This design was run with a modified .lib file in place of the original IHP SG13G2 PDK's. Gate delays, capacitances and power were changed (see the excerpt below), so these are not the results of the original IHP SG13G2. The PDK's .lef, .gds and wire RC files are unchanged.

### src/rtl/alu_pkg.sv
// Shared ALU definitions: opcodes (including the DIV/DIVU extension),
// divider state encoding and overflow-flag bit positions.
package alu_pkg;

   typedef enum logic [3:0] {
      OP_ADD  = 4'b0000,
      OP_SUB  = 4'b0001,
      OP_AND  = 4'b0010,
      OP_OR   = 4'b0011,
      OP_XOR  = 4'b0100,
      OP_SLL  = 4'b0101,
      OP_SRL  = 4'b0110,
      OP_SRA  = 4'b0111,
      OP_SLT  = 4'b1000,
      OP_SLTU = 4'b1001,
      OP_DIV  = 4'b1110,
      OP_DIVU = 4'b1111
   } alu_op_e;

   typedef enum logic [1:0] {
      IDLE = 2'd0,
      CALC = 2'd1,
      FIX  = 2'd2,
      DONE = 2'd3
   } div_state_e;

   localparam int OV_SIGNED   = 1;
   localparam int OV_CARRY_DZ = 0;

   function automatic logic [1:0] ov_flags(input logic divZero, input logic signedOvf);
      logic [1:0] f;
      f              = '0;
      f[OV_SIGNED]   = signedOvf;
      f[OV_CARRY_DZ] = divZero;
      return f;
   endfunction

endpackage

### src/rtl/div_step.sv
// One restoring shift-subtract division step; purely combinational.
module div_step #(
   parameter int WIDTH = 4
) (
   input  logic [WIDTH:0]   rem_i,
   input  logic [WIDTH-1:0] quo_i,
   input  logic [WIDTH-1:0] div_i,
   output logic [WIDTH:0]   rem_o,
   output logic [WIDTH-1:0] quo_o
);

   logic [WIDTH+1:0] shifted;
   logic [WIDTH+1:0] trial;
   logic             qBit;

   // The extra top bit of trial acts as the borrow that decides restore vs. keep.
   always_comb begin
      shifted = {rem_i, quo_i[WIDTH-1]};
      trial   = shifted - {2'b00, div_i};
      qBit    = ~trial[WIDTH+1];
      rem_o   = qBit ? trial[WIDTH:0] : shifted[WIDTH:0];
      quo_o   = {quo_i[WIDTH-2:0], qBit};
   end

endmodule

### src/rtl/alu_div.sv
// Multi-cycle signed/unsigned restoring divider (IDLE->CALC->FIX->DONE).
// Define DIV_ZERO_FAST_EN to let divide-by-zero skip straight to DONE.
module alu_div
   import alu_pkg::*;
#(
   parameter int WIDTH = 4
) (
   input  logic             clk,
   input  logic             rst_n,
   input  logic             start,
   input  logic             signed_op,
   input  logic [WIDTH-1:0] A,
   input  logic [WIDTH-1:0] B,
   output logic             busy,
   output logic             done,
   output logic [WIDTH-1:0] y0,
   output logic [WIDTH-1:0] y1,
   output logic [1:0]       ov
);

   localparam int CW = $clog2(WIDTH + 1);
   localparam logic [WIDTH-1:0] MOST_NEG = {1'b1, {(WIDTH-1){1'b0}}};

   div_state_e       state_q, state_d;
   logic [CW-1:0]    cnt_q, cnt_d;
   logic [WIDTH:0]   rem_q, rem_d;
   logic [WIDTH-1:0] quo_q, quo_d;
   logic [WIDTH-1:0] div_q, div_d;
   logic [WIDTH-1:0] aOrig_q, aOrig_d;
   logic             negQ_q, negQ_d;
   logic             negR_q, negR_d;
   logic             dz_q, dz_d;
   logic             ovf_q, ovf_d;
   logic [WIDTH-1:0] y0_q, y0_d;
   logic [WIDTH-1:0] y1_q, y1_d;
   logic [1:0]       ov_q, ov_d;

   logic [WIDTH-1:0] magA, magB;
   logic [WIDTH:0]   stepRem;
   logic [WIDTH-1:0] stepQuo;
   logic [WIDTH-1:0] remLow;

   // The most negative value negates to itself, which is still the right unsigned magnitude.
   assign magA   = (signed_op && A[WIDTH-1]) ? -A : A;
   assign magB   = (signed_op && B[WIDTH-1]) ? -B : B;
   assign remLow = rem_q[WIDTH-1:0];

   div_step #(.WIDTH(WIDTH)) u_step (
      .rem_i (rem_q),
      .quo_i (quo_q),
      .div_i (div_q),
      .rem_o (stepRem),
      .quo_o (stepQuo)
   );

   always_comb begin
      state_d = state_q;
      cnt_d   = cnt_q;
      rem_d   = rem_q;
      quo_d   = quo_q;
      div_d   = div_q;
      aOrig_d = aOrig_q;
      negQ_d  = negQ_q;
      negR_d  = negR_q;
      dz_d    = dz_q;
      ovf_d   = ovf_q;
      y0_d    = y0_q;
      y1_d    = y1_q;
      ov_d    = ov_q;

      unique case (state_q)
         IDLE: begin
            if (start) begin
               aOrig_d = A;
               quo_d   = magA;
               div_d   = magB;
               rem_d   = '0;
               cnt_d   = '0;
               negQ_d  = signed_op && (A[WIDTH-1] ^ B[WIDTH-1]);
               negR_d  = signed_op && A[WIDTH-1];
               dz_d    = (B == '0);
               ovf_d   = signed_op && (A == MOST_NEG) && (B == '1);
`ifdef DIV_ZERO_FAST_EN
               if (B == '0) begin
                  state_d = DONE;
                  y0_d    = '1;
                  y1_d    = A;
                  ov_d    = ov_flags(1'b1, 1'b0);
               end else begin
                  state_d = CALC;
               end
`else
               state_d = CALC;
`endif
            end
         end
         CALC: begin
            rem_d = stepRem;
            quo_d = stepQuo;
            cnt_d = cnt_q + 1'b1;
            if (cnt_q == CW'(WIDTH - 1)) begin
               state_d = FIX;
            end
         end
         FIX: begin
            state_d = DONE;
            ov_d    = ov_flags(dz_q, ovf_q);
            if (dz_q) begin
               y0_d = '1;
               y1_d = aOrig_q;
            end else if (ovf_q) begin
               y0_d = aOrig_q;
               y1_d = '0;
            end else begin
               y0_d = negQ_q ? -quo_q : quo_q;
               y1_d = negR_q ? -remLow : remLow;
            end
         end
         DONE: begin
            state_d = IDLE;
         end
         default: begin
            state_d = IDLE;
         end
      endcase
   end

   always_ff @(posedge clk) begin
      if (!rst_n) begin
         state_q <= IDLE;
         cnt_q   <= '0;
         rem_q   <= '0;
         quo_q   <= '0;
         div_q   <= '0;
         aOrig_q <= '0;
         negQ_q  <= 1'b0;
         negR_q  <= 1'b0;
         dz_q    <= 1'b0;
         ovf_q   <= 1'b0;
         y0_q    <= '0;
         y1_q    <= '0;
         ov_q    <= '0;
      end else begin
         state_q <= state_d;
         cnt_q   <= cnt_d;
         rem_q   <= rem_d;
         quo_q   <= quo_d;
         div_q   <= div_d;
         aOrig_q <= aOrig_d;
         negQ_q  <= negQ_d;
         negR_q  <= negR_d;
         dz_q    <= dz_d;
         ovf_q   <= ovf_d;
         y0_q    <= y0_d;
         y1_q    <= y1_d;
         ov_q    <= ov_d;
      end
   end

   assign busy = (state_q != IDLE);
   assign done = (state_q == DONE);
   assign y0   = y0_q;
   assign y1   = y1_q;
   assign ov   = ov_q;

endmodule

### config.mk
export PLATFORM = ihp-sg13g2
export DESIGN_NAME = alu_div
export DESIGN_NICKNAME = d
export VERILOG_FILES = /design/src/rtl/alu_pkg.sv /design/src/rtl/div_step.sv /design/src/rtl/alu_div.sv
export SDC_FILE = /design/constraint.sdc
export NUM_CORES = 1
export LEC_CHECK = 0
export ABC_AREA = 1
export BUFFER_PORTS_ARGS = -buffer_cell sg13g2_buf_2
export CORE_ASPECT_RATIO = 0.8
export CORE_MARGIN = 24
export CORE_UTILIZATION = 50
export CTS_BUF_LIST = sg13g2_buf_4
export DETAILED_ROUTE_END_ITERATION = 6
export GPL_TIMING_DRIVEN = 1
export LIB_FILES = /design/modified/sg13g2_stdcell_typ_1p20V_25C.lib
export PLACE_DENSITY = 0.76
export SLEW_MARGIN = 20
export SYNTH_ARGS = -nofsm -noshare
export SYNTH_HDL_FRONTEND = slang
export SYNTH_SLANG_ARGS = --single-unit
export TNS_END_PERCENT = 30
### constraint.sdc
create_clock -name clk -period 1 [get_ports clk]
set_input_delay 0.15 -clock clk [delete_from_list [all_inputs] [get_ports clk]]
set_output_delay 0.15 -clock clk [all_outputs]
set_load 0.02 [all_outputs]
### ihp-sg13g2_excerpts/config.mk
# Excerpt of ihp-sg13g2/config.mk
# The design's config.mk overrides what is set with ?=.
export DONT_USE_CELLS += \
sg13g2_lgcp_1 \
sg13g2_sighold \
sg13g2_slgcp_1 \
sg13g2_dfrbp_2
export IO_PLACER_V ?= Metal2
export IO_PLACER_H ?= Metal3
export MIN_ROUTING_LAYER    ?= Metal2
export MAX_ROUTING_LAYER    ?= Metal5
### ihp-sg13g2_excerpts/tech.lef
# Excerpt of ihp-sg13g2/lef/sg13g2_tech.lef
LAYER Metal1
  TYPE ROUTING ;
  DIRECTION HORIZONTAL ;
  PITCH 0.42 ;
  WIDTH 0.16 ;
END Metal1
LAYER Metal2
  TYPE ROUTING ;
  DIRECTION VERTICAL ;
  PITCH 0.48 ;
  WIDTH 0.20 ;
END Metal2
LAYER Metal3
  TYPE ROUTING ;
  DIRECTION HORIZONTAL ;
  PITCH 0.42 ;
  WIDTH 0.20 ;
END Metal3
LAYER Metal4
  TYPE ROUTING ;
  DIRECTION VERTICAL ;
  PITCH 0.48 ;
  WIDTH 0.20 ;
END Metal4
LAYER Metal5
  TYPE ROUTING ;
  DIRECTION HORIZONTAL ;
  PITCH 0.42 ;
  WIDTH 0.20 ;
END Metal5
# Excerpt of ihp-sg13g2/lef/sg13g2_stdcell.lef
SITE CoreSite
  CLASS CORE ;
  SIZE 0.48 BY 3.78 ;
END CoreSite
### ihp-sg13g2_excerpts/setRC.tcl
# Excerpt of ihp-sg13g2/setRC.tcl
# kohm/um and pF/um, for estimates until the routed wires are extracted.
set_layer_rc -layer Metal2 -resistance 2.53519E-03 -capacitance 1.69121E-04
set_layer_rc -layer Metal3 -resistance 1.54329E-03 -capacitance 1.82832E-04
set_layer_rc -layer Metal4 -resistance 6.31424E-04 -capacitance 1.66454E-04
set_layer_rc -layer Metal5 -resistance 6.84051E-04 -capacitance 8.57431E-05
set_wire_rc -signal -resistance 2.07259E-03 -capacitance 1.73072E-04
set_wire_rc -clock -resistance 2.48603E-03 -capacitance 1.44812E-04
### ihp-sg13g2_excerpts/modified/cells.lib
/* modified .lib (not the original values) */
/* An excerpt, not the whole library; the values are the modified ones that the flow read. Cells:
   for some kinds of gate, the type with the most instances after synthesis of run 1. Some cells of
   the worst setup path after synthesis of run 1 are included. Delay tables are given for some arcs
   of that path, cut to the rows and columns near its slews and loads. Of an arc's conditions, only
   those that set its delay on the path are kept. Further tables are examples, with their first few
   index points only. Other cells, attributes and tables are omitted. */
/* /design/modified/sg13g2_stdcell_typ_1p20V_25C.lib (modified) */
library (sg13g2_stdcell_typ_1p20V_25C) {
  delay_model : table_lookup;
  capacitive_load_unit (1,pf);
  leakage_power_unit : "1pW";
  time_unit : "1ns";
  voltage_unit : "1V";
  input_threshold_pct_fall : 50;
  input_threshold_pct_rise : 50;
  nom_voltage : 1.2;
  output_threshold_pct_fall : 50;
  output_threshold_pct_rise : 50;
  slew_lower_threshold_pct_fall : 20;
  slew_lower_threshold_pct_rise : 20;
  slew_upper_threshold_pct_fall : 80;
  slew_upper_threshold_pct_rise : 80;
  power_lut_template (POWER_7x7ds1) {
    variable_1 : input_transition_time;
    variable_2 : total_output_net_capacitance;
  }
  lu_table_template (TIMING_DELAY_7x7ds1) {
    variable_1 : input_net_transition;
    variable_2 : total_output_net_capacitance;
  }
  power_lut_template (passive_POWER_7x1ds1) {
    variable_1 : input_transition_time;
  }
  cell (sg13g2_a21oi_1) {
    area : 9.072;
    cell_leakage_power : 248.415;
    pin (Y) {
      direction : "output";
      function : "!((A1*A2)+B1)";
      timing () {
        related_pin : "A1";
        timing_sense : negative_unate;
        timing_type : combinational;
        cell_rise (TIMING_DELAY_7x7ds1) {
          index_1 ("0.0186, 0.0966, 0.174");
          index_2 ("0.001, 0.0234, 0.039");
          values ( \
            "0.045972, 0.175129, 0.263361", \
            "0.0711948, 0.206939, 0.295587", \
            "0.0850019, 0.233683, 0.323459" \
          );
        }
      }
      internal_power () {
        related_pin : "B1";
        rise_power (POWER_7x7ds1) {
          index_1 ("0.0186, 0.0966, 0.174");
          index_2 ("0.001, 0.0234");
          values ( \
            "0.00229297, 0.00275047", \
            "0.00223219, 0.00249601", \
            "0.00238965, 0.00241774" \
          );
        }
      }
    }
    pin (A1) {
      direction : "input";
      capacitance : 0.00286322;
      rise_capacitance : 0.00283662;
      fall_capacitance : 0.00288982;
    }
    pin (A2) {
      direction : "input";
      capacitance : 0.00289702;
      rise_capacitance : 0.00294103;
      fall_capacitance : 0.002853;
    }
    pin (B1) {
      direction : "input";
      capacitance : 0.00273438;
      rise_capacitance : 0.00280136;
      fall_capacitance : 0.0026674;
    }
  }
  cell (sg13g2_buf_1) {
    area : 7.2576;
    cell_leakage_power : 305.578;
    pin (X) {
      direction : "output";
      function : "A";
      timing () {
        related_pin : "A";
        timing_sense : positive_unate;
        timing_type : combinational;
        cell_rise (TIMING_DELAY_7x7ds1) {
          index_1 ("0.0186, 0.0966, 0.174");
          index_2 ("0.001, 0.0234, 0.039");
          values ( \
            "0.0417488, 0.0968646, 0.133468", \
            "0.0696984, 0.125352, 0.162015", \
            "0.0871819, 0.143454, 0.180048" \
          );
        }
      }
    }
    pin (A) {
      direction : "input";
      capacitance : 0.00221812;
      rise_capacitance : 0.00224688;
      fall_capacitance : 0.00218937;
    }
  }
  cell (sg13g2_dfrbpq_1) {
    area : 48.9888;
    cell_leakage_power : 663.671;
    pin (Q) {
      direction : "output";
      function : "IQ";
      timing () {
        related_pin : "CLK";
        timing_sense : non_unate;
        timing_type : rising_edge;
        cell_rise (TIMING_DELAY_7x7ds1) {
          index_1 ("0.0186, 0.0966");
          index_2 ("0.001, 0.0234");
          values ( \
            "0.151623, 0.214909", \
            "0.188067, 0.251911" \
          );
        }
      }
    }
    pin (CLK) {
      direction : "input";
      capacitance : 0.00227114;
      rise_capacitance : 0.00243487;
      fall_capacitance : 0.00208012;
      internal_power () {
        rise_power (passive_POWER_7x1ds1) {
          index_1 ("0.0186, 0.0966, 0.174");
          values ( \
            "0.0101631, 0.00980766, 0.00983195" \
          );
        }
      }
    }
    pin (D) {
      direction : "input";
      capacitance : 0.00116409;
      rise_capacitance : 0.00115581;
      fall_capacitance : 0.00117237;
    }
    pin (RESET_B) {
      direction : "input";
      capacitance : 0.00417106;
      rise_capacitance : 0.0041792;
      fall_capacitance : 0.00416427;
    }
    ff (IQ,IQN) {
      clear : "RESET_B'";
      clocked_on : "CLK";
      next_state : "D";
    }
  }
  cell (sg13g2_inv_1) {
    area : 5.4432;
    cell_leakage_power : 155.618;
    pin (Y) {
      direction : "output";
      function : "!(A)";
    }
    pin (A) {
      direction : "input";
      capacitance : 0.00217926;
      rise_capacitance : 0.00221859;
      fall_capacitance : 0.00213994;
    }
  }
  cell (sg13g2_inv_2) {
    area : 7.2576;
    pin (Y) {
      direction : "output";
      function : "!(A)";
      timing () {
        related_pin : "A";
        timing_sense : negative_unate;
        timing_type : combinational;
        cell_fall (TIMING_DELAY_7x7ds1) {
          index_1 ("0.0186, 0.0966, 0.174");
          index_2 ("0.001, 0.0468, 0.078");
          values ( \
            "0.0138422, 0.0573335, 0.0849248", \
            "0.0273745, 0.0937992, 0.124032", \
            "0.0343698, 0.120952, 0.15649" \
          );
        }
      }
    }
    pin (A) {
      direction : "input";
      capacitance : 0.00431291;
      rise_capacitance : 0.00439006;
      fall_capacitance : 0.00423575;
    }
  }
  cell (sg13g2_nand2_1) {
    area : 7.2576;
    cell_leakage_power : 196.614;
    pin (Y) {
      direction : "output";
      function : "!(A*B)";
      timing () {
        related_pin : "A";
        timing_sense : negative_unate;
        timing_type : combinational;
        cell_rise (TIMING_DELAY_7x7ds1) {
          index_1 ("0.0186, 0.0966");
          index_2 ("0.001, 0.0234");
          values ( \
            "0.0152211, 0.0581964", \
            "0.0292828, 0.0867737" \
          );
        }
      }
    }
    pin (A) {
      direction : "input";
      capacitance : 0.00279935;
      rise_capacitance : 0.00283981;
      fall_capacitance : 0.00275889;
    }
    pin (B) {
      direction : "input";
      capacitance : 0.00288878;
      rise_capacitance : 0.00300315;
      fall_capacitance : 0.00277439;
    }
  }
  cell (sg13g2_nor2_1) {
    area : 7.2576;
    cell_leakage_power : 174.139;
    pin (Y) {
      direction : "output";
      function : "!(A+B)";
      timing () {
        related_pin : "B";
        timing_sense : negative_unate;
        timing_type : combinational;
        cell_rise (TIMING_DELAY_7x7ds1) {
          index_1 ("0.0186, 0.0966, 0.174");
          index_2 ("0.001, 0.0234");
          values ( \
            "0.0209118, 0.0990516", \
            "0.0344078, 0.119881", \
            "0.0416978, 0.139505" \
          );
        }
      }
      internal_power () {
        related_pin : "B";
        rise_power (POWER_7x7ds1) {
          index_1 ("0.0186, 0.0966, 0.174");
          index_2 ("0.001, 0.0234");
          values ( \
            "0.00145998, 0.00173305", \
            "0.00140546, 0.0015675", \
            "0.00150617, 0.00155305" \
          );
        }
      }
    }
    pin (A) {
      direction : "input";
      capacitance : 0.0031319;
      rise_capacitance : 0.00310255;
      fall_capacitance : 0.00316126;
    }
    pin (B) {
      direction : "input";
      capacitance : 0.00300663;
      rise_capacitance : 0.00308255;
      fall_capacitance : 0.0029307;
    }
  }
  cell (sg13g2_nor2_2) {
    area : 10.8864;
    pin (Y) {
      direction : "output";
      function : "!(A+B)";
      timing () {
        related_pin : "A";
        timing_sense : negative_unate;
        timing_type : combinational;
        cell_rise (TIMING_DELAY_7x7ds1) {
          index_1 ("0.0186, 0.0966, 0.174");
          index_2 ("0.001, 0.0234, 0.039");
          values ( \
            "0.0232428, 0.0626598, 0.0894204", \
            "0.0370096, 0.0807698, 0.108", \
            "0.0440083, 0.0948307, 0.123649" \
          );
        }
      }
    }
    pin (A) {
      direction : "input";
      capacitance : 0.00597742;
      rise_capacitance : 0.00593033;
      fall_capacitance : 0.00602451;
    }
    pin (B) {
      direction : "input";
      capacitance : 0.00577245;
      rise_capacitance : 0.00592365;
      fall_capacitance : 0.00562124;
    }
  }
  cell (sg13g2_o21ai_1) {
    area : 9.072;
    cell_leakage_power : 326.731;
    pin (Y) {
      direction : "output";
      function : "!((A1+A2)*B1)";
      timing () {
        related_pin : "B1";
        timing_sense : negative_unate;
        timing_type : combinational;
        when : "(!A1 * A2)";
        cell_fall (TIMING_DELAY_7x7ds1) {
          index_1 ("0.0186, 0.0966");
          index_2 ("0.001, 0.0234");
          values ( \
            "0.024426, 0.100337", \
            "0.041055, 0.131924" \
          );
        }
      }
    }
    pin (A1) {
      direction : "input";
      capacitance : 0.00387728;
      rise_capacitance : 0.00398381;
      fall_capacitance : 0.00377076;
    }
    pin (A2) {
      direction : "input";
      capacitance : 0.00384169;
      rise_capacitance : 0.00405667;
      fall_capacitance : 0.00362671;
    }
    pin (B1) {
      direction : "input";
      capacitance : 0.00369107;
      rise_capacitance : 0.00379456;
      fall_capacitance : 0.00358759;
    }
  }
  cell (sg13g2_or2_1) {
    area : 9.072;
    cell_leakage_power : 183.832;
    pin (X) {
      direction : "output";
      function : "(A+B)";
      timing () {
        related_pin : "A";
        timing_sense : positive_unate;
        timing_type : combinational;
        cell_rise (TIMING_DELAY_7x7ds1) {
          index_1 ("0.0186, 0.0966");
          index_2 ("0.001, 0.0234, 0.039");
          values ( \
            "0.045657, 0.0990962, 0.134277", \
            "0.0757596, 0.129623, 0.164846" \
          );
        }
      }
    }
    pin (A) {
      direction : "input";
      capacitance : 0.00212313;
      rise_capacitance : 0.002115;
      fall_capacitance : 0.00213124;
    }
    pin (B) {
      direction : "input";
      capacitance : 0.00197552;
      rise_capacitance : 0.00202011;
      fall_capacitance : 0.00193093;
    }
  }
  cell (sg13g2_tiehi) {
    area : 7.2576;
    cell_leakage_power : 130.068;
    pin (L_HI) {
      direction : "output";
      function : "1";
    }
  }
  cell (sg13g2_xnor2_1) {
    area : 14.5152;
    cell_leakage_power : 393.429;
    pin (Y) {
      direction : "output";
      function : "!(A^B)";
    }
    pin (A) {
      direction : "input";
      capacitance : 0.00657749;
      rise_capacitance : 0.00661633;
      fall_capacitance : 0.00653866;
    }
    pin (B) {
      direction : "input";
      capacitance : 0.00595332;
      rise_capacitance : 0.00597824;
      fall_capacitance : 0.0059284;
    }
  }
  cell (sg13g2_xor2_1) {
    area : 14.5152;
    pin (X) {
      direction : "output";
      function : "(A^B)";
      timing () {
        related_pin : "B";
        timing_sense : positive_unate;
        timing_type : combinational;
        when : "!A";
        cell_rise (TIMING_DELAY_7x7ds1) {
          index_1 ("0.0186, 0.0966");
          index_2 ("0.001, 0.0234, 0.039");
          values ( \
            "0.0449153, 0.122008, 0.17533", \
            "0.0637056, 0.142102, 0.195875" \
          );
        }
      }
    }
    pin (A) {
      direction : "input";
      capacitance : 0.00672197;
      rise_capacitance : 0.00680197;
      fall_capacitance : 0.00664195;
    }
    pin (B) {
      direction : "input";
      capacitance : 0.00600866;
      rise_capacitance : 0.00610362;
      fall_capacitance : 0.00591371;
    }
  }
}
# results with the modified .lib
**Use of the excerpt's cells after synthesis of run 1**

Instances and area:

| cell | number | area of all instances (sq um) |
|---|---|---|
| nor2_1 | 39 | 283.0 |
| dfrbpq_1 | 36 | 1763.6 |
| a21oi_1 | 34 | 308.4 |
| inv_1 | 29 | 157.9 |
| nand2_1 | 19 | 137.9 |
| o21ai_1 | 18 | 163.3 |
| xnor2_1 | 8 | 116.1 |
| nor2_2 | 6 | 65.3 |
| buf_1 | 6 | 43.5 |
| inv_2 | 3 | 21.8 |
| xor2_1 | 1 | 14.5 |
| or2_1 | 1 | 9.1 |
| tiehi | 1 | 7.3 |
| other types (15) | 53 | 574.9 |
| all cells | 254 | 3666.6 |

**Slew, load and delay along the worst setup path after synthesis of run 1**

No wires, ideal clock.

- Kind: reg-to-reg
- Launch clock arrival: 0.0000 ns

Arcs:

| cell | timing arc | transitions | input slew (ns) | load capacitance (pF) | arc delay (ns) |
|---|---|---|---|---|---|
| dfrbpq_1 | CLK -> Q | rise -> rise | 0.0000 | 0.0203 | 0.1974 |
| xor2_1 | B -> X | rise -> rise | 0.0886 | 0.0084 | 0.0875 |
| nor2b_2 | A -> Y | rise -> fall | 0.0589 | 0.0088 | 0.0248 |
| nor2b_2 | A -> Y | fall -> rise | 0.0187 | 0.0091 | 0.0323 |
| nor2b_1 | A -> Y | rise -> fall | 0.0331 | 0.0057 | 0.0222 |
| nor2b_2 | A -> Y | fall -> rise | 0.0191 | 0.0120 | 0.0375 |
| nor2b_2 | A -> Y | rise -> fall | 0.0400 | 0.0140 | 0.0256 |
| nor3_2 | C -> Y | fall -> rise | 0.0235 | 0.0031 | 0.0338 |
| nor2b_1 | A -> Y | rise -> fall | 0.0347 | 0.0060 | 0.0230 |
| nor2_2 | A -> Y | fall -> rise | 0.0194 | 0.0195 | 0.0561 |
| inv_2 | A -> Y | rise -> fall | 0.0578 | 0.0086 | 0.0298 |
| nand2_1 | A -> Y | fall -> rise | 0.0208 | 0.0038 | 0.0210 |
| o21ai_1 | B1 -> Y | rise -> fall | 0.0193 | 0.0029 | 0.0311 |
| nor2_1 | B -> Y | fall -> rise | 0.0318 | 0.0031 | 0.0306 |
| nor2_1 | B -> Y | rise -> fall | 0.0276 | 0.0012 | 0.0146 |

- Arrival: 0.6672 ns
- Data required time: 0.8861 ns
- Slack: 0.2189 ns

# results with the modified .lib
==> results.toml, run 1 <==
[sta]
slew_viol_final = 0
worst_clock_skew_ns = 0.00370
final.setup.tns_ns = 0
timing.fmax_mhz = 1120
rsz0062_at_grt = "false"
endpoints_failing_hold = 0
max_slew.worst_pin.slew_ns = 0.158
layout_worst_path_cycle_share = 0.894
final_setup_violation_count = 0
post-route-min-period_ns = 0.894
slew_headroom = 0.937
fanout_violations = 0

[setup_path]
launching_element_type_of_the_critical_path = "flop"
cp.required_ns = 1.07
worst_setup_path_end_kind = "flop"
critical_path_startpoint = "rem_q[0]$_SDFFE_PN0P_"
critPathMaxFanout = 6
timing.setup.critical_path_class = "flop to flop"
crit_arrival_ns = 0.97
reg2reg_from = "rem_q[0]$_SDFFE_PN0P_"

[layout]
finish.instance_area_mm2 = 0.00435
post-route-util = 0.634
total_inserted_antenna_cells = 0
nets = 342
drive_gt1_frac = 0.154
final_cell_count_no_fill = 332
layout.filler_cells = 378
flow.area_growth_from_synthesis_pct = 18.7

[routing]
detailedRoute.firstIterationViolations = 63
wl_metal4_um = 123
sum_of_routed_wire_segments_on_metal2_mm = 3.47
wire_per_inst_um = 21.1
antenna_left = 0
detailroute.wirelength.metal3_mm = 3.41
drt_drc_violations_left = 0
ratio_of_routed_vias_to_standard_cells = 5.47
drt_first_pass_iters = 4
top_layer = "Metal4"
route.vias.total = 1817
routed_wirelength_mm = 7.00

[global_route]
grt_pass1_vias = 1879
track_usage = 0.0573
antenna_violations_before_repair = 0
maximum_number_of_pins_on_one_net_before_global_route_repair = 9
wire_length_of_the_first_global_routing_pass_mm = 11.5
grt_remaining_overflow = 0

[hold_path]
worstHoldPathType = "input port to flop"
hold_path.startpoint = "B[2]"

[clocking]
numCtsBuffers = 9
cts_setup_buffers = 0
worst_setup_hold_path_clk_slew_ns = 0.03
clock_sink_count = 36
cts.root.buffer_cell = "buf_4"
worst_skew_pair.late_latency_ns = 0.18
cts_max_level = 3
tritoncts = "built"
cts_max_path_bufs = 2

[synthesis]
yosys-top-cells-area = "dfrbpq_1 (48%), a21oi_1 (8.4%), nor2_1 (7.7%)"
yosys.area.top_type_share = 0.481
synth.avg_cell_area_um2 = 14.4
cell_area_synth_mm2 = 0.00367
syn-instance-count = 254
yosysWarnings = 1
yosysTopAreaCell = "dfrbpq_1"
synth_seq_cells = 36
synth_seq_area_share = 0.481
yosysUniqueCellTypes = 28

[die]
coreArea_mm2 = 0.00686
die_h_um = 125
placement_rows = 19
initial_core_utilization = 0.535
tapCellCount = 0
fp.dieW_um = 144
die_area_mm2 = 0.0179
ios = 24

[placed_design]
dpl.hpwl_mm = 5.68
placement.cell_area_mm2 = 0.00420
portBuffers = 23
routabilityCongestion = 0.502
place_inst = 319

[power]
sequential_share_of_power = 0.639
power_per_unit_of_standard_cell_area_mw_per_mm2 = 693
total_power_draw_mw = 3.01
power_frac_clock = 0.234
power.internal_mw = 2.41
static-leakage-power_nw = 373
total_switching_power_mw = 0.603
combinationalPowerShare = 0.126
swShare = 0.200
irDropWorstVdd_uv = 4560

[job]
max_cap_violations = 0

[status]
run_status = "finished, final reports clean"
cell usage after synthesis:
library cell / number
nor2_2: 6
inv_2: 3
xor2_1: 1
xnor2_1: 8
or2_1: 1
a221oi_1: 6
nor4_1: 1
a21o_1: 1
a22oi_1: 7
nor2b_1: 10
nor2b_2: 4
o21ai_1: 18
dfrbpq_1: 36
nor3_2: 1
nand3_1: 3
a21oi_1: 34
tiehi: 1
nand2_1: 19
nor4_2: 1
nor3_1: 12
nand2_2: 1
buf_1: 6
nand4_1: 1
inv_4: 1
nand3b_1: 1
nor2_1: 39
inv_1: 29
nand2b_1: 3
cells by family after synthesis:
logic type      Yosys count  share of synthesized area
xor+xnor                  9                     0.0356
flops                    36                      0.481
buf+inv                  39                     0.0638
compound gates           66                      0.177
other cells               1                    0.00198
simple gates            103                      0.241
state kept, by name (all words and copies together) (netlist names):
name	count
aOrig_q	4
cnt_q	3
div_q	4
dz_q	1
negQ_q	1
negR_q	1
ov	2
ovf_q	1
quo_q	4
rem_q	5
state_q	2
y0	4
y1	4
critical path, cell delays in order (launching register included):
cell and delay, ns:
dfrbpq_2 0.21, xor2_1 0.11, nor2b_2 0.03, nor2b_2 0.04, nor2b_1 0.03, nor2b_2 0.05, nor2b_2 0.03, nor3_2 0.04
nor2b_1 0.03, nor2_2 0.07, inv_2 0.04, nand2_1 0.02, o21ai_1 0.04, nor2_1 0.03, nor2_1 0.02
cell usage in the layout, fill, tap and decap left out:
cell and count:
nand3_1 3, a21oi_1 34, nor2b_2 4, nor4_2 1, buf_4 9, a221oi_1 6, nor2_1 39, dfrbpq_1 35
nor3_2 1, tiehi 36, inv_4 1, nor3_1 12, a21o_1 1, nand3b_1 1, nand2_2 1, nor4_1 1
nor2b_1 10, nor2_2 6, nand4_1 1, or2_1 1, nand2b_1 3, inv_2 3, o21ai_1 18, xor2_1 1
a22oi_1 7, inv_1 33, nand2_1 19, xnor2_1 8, dfrbpq_2 1, buf_1 12, buf_2 23, buf_8 1
power by group through the flow:
stage | sequential, mW | clock, mW | combinational (mW)
after global routing | 1.93 | 0.798 | 0.435
after global placement | 1.94 | 0 | 0.357
final | 1.93 | 0.706 | 0.381
after CTS | 1.92 | 0.726 | 0.376
after floorplan | 1.92 | 0 | 0.267
after detailed placement | 1.94 | 0 | 0.374
per-stage QoR:
stage | worst slack [ns] | hold WS, ns
floorplan | 0.219 | 0.249
global placement | 0.160 | 0.250
detailed placement | 0.0976 | 0.251
CTS | 0.0851 | 0.139
global route | 0.00559 | 0.133
finish | 0.106 | 0.147
per-layer routing:
metal	GRT usage	vias up
Metal3	0.101	34
Metal1	-	992
Metal4	0	0
Metal5	0	-
Metal2	0.131	791
path summary, 6_finish.rpt:
kind	end	slack, ns	depth (start not counted)
hold / removal	ovf_q$_SDFFE_PN0P_	0.15	3
setup / recovery	rem_q[1]$_SDFFE_PN0P_	0.11	14
hold reg to reg	ov[0]$_SDFFE_PN0P_	0.26	2
setup reg to reg	rem_q[1]$_SDFFE_PN0P_	0.11	14
final cells by class:
class                   instances  area, um2  share of cell area
clock buffers                   9        131              0.0300
flip-flops and latches         36       1770               0.406
repair buffers                 36        319              0.0734
inverters                      33        191              0.0438
clock inverters                 4       21.8             0.00500
multi-input cells             178       1660               0.382
tie cells                      36        261              0.0601
timing repair:
action,CTS,global route
hold buffers,0,0
gates resized for setup,0,1
setup endpoints to repair,0,1
No activity file was read; power rests on OpenSTA's default activity.
==> inputs of run 2 (changes only) <==
- CELL_PAD_IN_SITES_DETAIL_PLACEMENT: not set -> 2
- CELL_PAD_IN_SITES_GLOBAL_PLACEMENT: not set -> 2
- CORE_UTILIZATION: 50 -> 38
- PLACE_DENSITY: 0.76 -> 0.87
# results with the modified .lib
==> run 2 against run 1 <==
Against the previous run: utilization is 16 points lower; sequential share of layout area increased by 0.068 points; clock skew fell by 0.00083 ns; setup slack improved by 0.0010 ns; global-route usage barely moved; wire length up 22%; first-iteration DRC count increased by 4.8%; fmax rose by 0.11%; final cell count up 0.30%; clock-buffer cell count unchanged.
==> results.toml, run 2 (same netlist as run 1, synthesis figures left out) <==
[setup_path]
launching_element_type_of_the_critical_path = "flop"
worst_setup_path_end_kind = "flop"
slowest_delay_ns = 0.22
critPathMaxFanout = 8
crit_arrival_ns = 0.96
cp_cell_sequence = "nor2_1 > nand2_2 > inv_1 > buf_1 > o21ai_1 > a21oi_1"
timing.setup.critical_path_class = "flop to flop"
cp.required_ns = 1.07
critical_path.top_delay_family = "buffers and inverters"
cp_slowest_cell = "dfrbpq_1"
critical_path_buf_inv_count = 2

[die]
fp.dieW_um = 158
die_h_um = 136
initial_core_utilization = 0.403
ios = 24
die_area_mm2 = 0.0214
tapCellCount = 0
coreArea_mm2 = 0.00910
placement_rows = 22

[placed_design]
portBuffers = 23
dpl.hpwl_mm = 6.76
routabilityCongestion = 0.470

[global_route]
maximum_number_of_pins_on_one_net_before_global_route_repair = 9
track_usage = 0.0573
antenna_violations_before_repair = 0
wire_length_of_the_first_global_routing_pass_mm = 13.3
grt_pass1_vias = 2036
grt_remaining_overflow = 0

[clocking]
cts_setup_buffers = 0
cts_max_path_bufs = 2
post_cts_sizing_count = 0
worst_setup_hold_path_clk_slew_ns = 0.03
hold_buffers = 0
tritoncts = "built"
cts.root.buffer_cell = "buf_4"
clock_sink_count = 36
worst_skew_pair.late_latency_ns = 0.18
numCtsBuffers = 9
cts_max_level = 3

[hold_path]
worstHoldPathType = "input port to flop"

[power]
power_per_unit_of_standard_cell_area_mw_per_mm2 = 703
total_power_draw_mw = 3.06
static-leakage-power_nw = 660
irDropWorstVdd_uv = 7640

[sta]
rsz0062_at_grt = "false"
final_setup_violation_count = 0
layout_worst_path_cycle_share = 0.893
max_slew.worst_pin.slew_ns = 0.187
post-route-min-period_ns = 0.893
slew_headroom = 0.925
timing.fmax_mhz = 1120
worst_clock_skew_ns = 0.00287
fanout_violations = 0
endpoints_failing_hold = 0
slew_viol_final = 0
hold_slack_ns = 0.154
final.setup.tns_ns = 0

[layout]
leading_cell_types_in_the_layout_fill_and_taps_excluded = "nor2_1 (39), tiehi (36), dfrbpq_1 (35), a21oi_1 (34), inv_1 (33)"
layout_commonest_cell = "nor2_1"
nets = 343
largest_register_ffs = 5
drive_gt1_frac = 0.153
largest-register = "rem_q"
layout.filler_cells = 635
post-route-util = 0.477
total_inserted_antenna_cells = 0
flow.area_growth_from_synthesis_pct = 18.5
multi_input_area_mm2 = 0.00166
seq_area_mm2 = 0.00177

[status]
run_status = "finished, final reports clean"

[routing]
wire_per_inst_um = 25.6
route.vias.total = 1797
drt_first_pass_iters = 4
ratio_of_routed_vias_to_standard_cells = 5.40
antenna_left = 0
detailedRoute.firstIterationViolations = 66
routed_wirelength_mm = 8.51
drt_drc_violations_left = 0

[job]
max_cap_violations = 0
==> run 2: changes by cell type in the layout (fill, tap and decap cells not counted), sizes merged <==
cell,delta
buf,+1
==> run 2: cell type report <==
class,instances,area share
sequential,36,0.406
timing repair buffer,37,0.0718
clock buffer,9,0.0301
clock inverter,4,0.00501
inverter,33,0.0439
tie,36,0.0602
multi-input combinational,178,0.383
==> run 2: through the flow <==
stage / area (um2) / setup WS [ns] / instances
after global routing: 4340 / 0.00949 / 333
after CTS: 4340 / 0.0608 / 333
after floorplan: 3920 / 0.219 / 289
after detailed placement: 4190 / 0.0769 / 320
after global placement: 4190 / 0.111 / 320
final: 4340 / 0.107 / 333
==> run 2: worst paths after layout <==
kind                            from                    end  slack [ns]  cells after the start
min reg2reg       ov[1]$_SDFFE_PN0P_     ov[1]$_SDFFE_PN0P_        0.27                      2
max          state_q[1]$_SDFFE_PN0P_  div_q[2]$_SDFFE_PN0P_        0.11                      6
max reg2reg  state_q[1]$_SDFFE_PN0P_  div_q[2]$_SDFFE_PN0P_        0.11                      6
min                             B[2]     ovf_q$_SDFFE_PN0P_        0.15                      3
==> run 2: worst reg2reg max path, stage delays in order (launching register included) <==
cell and delay [ns]:
dfrbpq_1 0.22, nor2_1 0.08, nand2_2 0.12, inv_1 0.12
buf_1 0.12, o21ai_1 0.05, a21oi_1 0.06
==> run 2: report_power, final <==
group          internal [mW]  total (mW)  switching [mW]
Clock                  0.407       0.736           0.328
Sequential              1.88        1.92          0.0477
Combinational          0.124       0.395           0.271
==> run 2: routing by layer <==
layer | wire [um] | GRT usage | share of wire
Metal5 | 0 | 0 | 0
Metal4 | 2 | 0 | 0.00024
Metal3 | 3930 | 0.0970 | 0.46
Metal2 | 4580 | 0.137 | 0.54
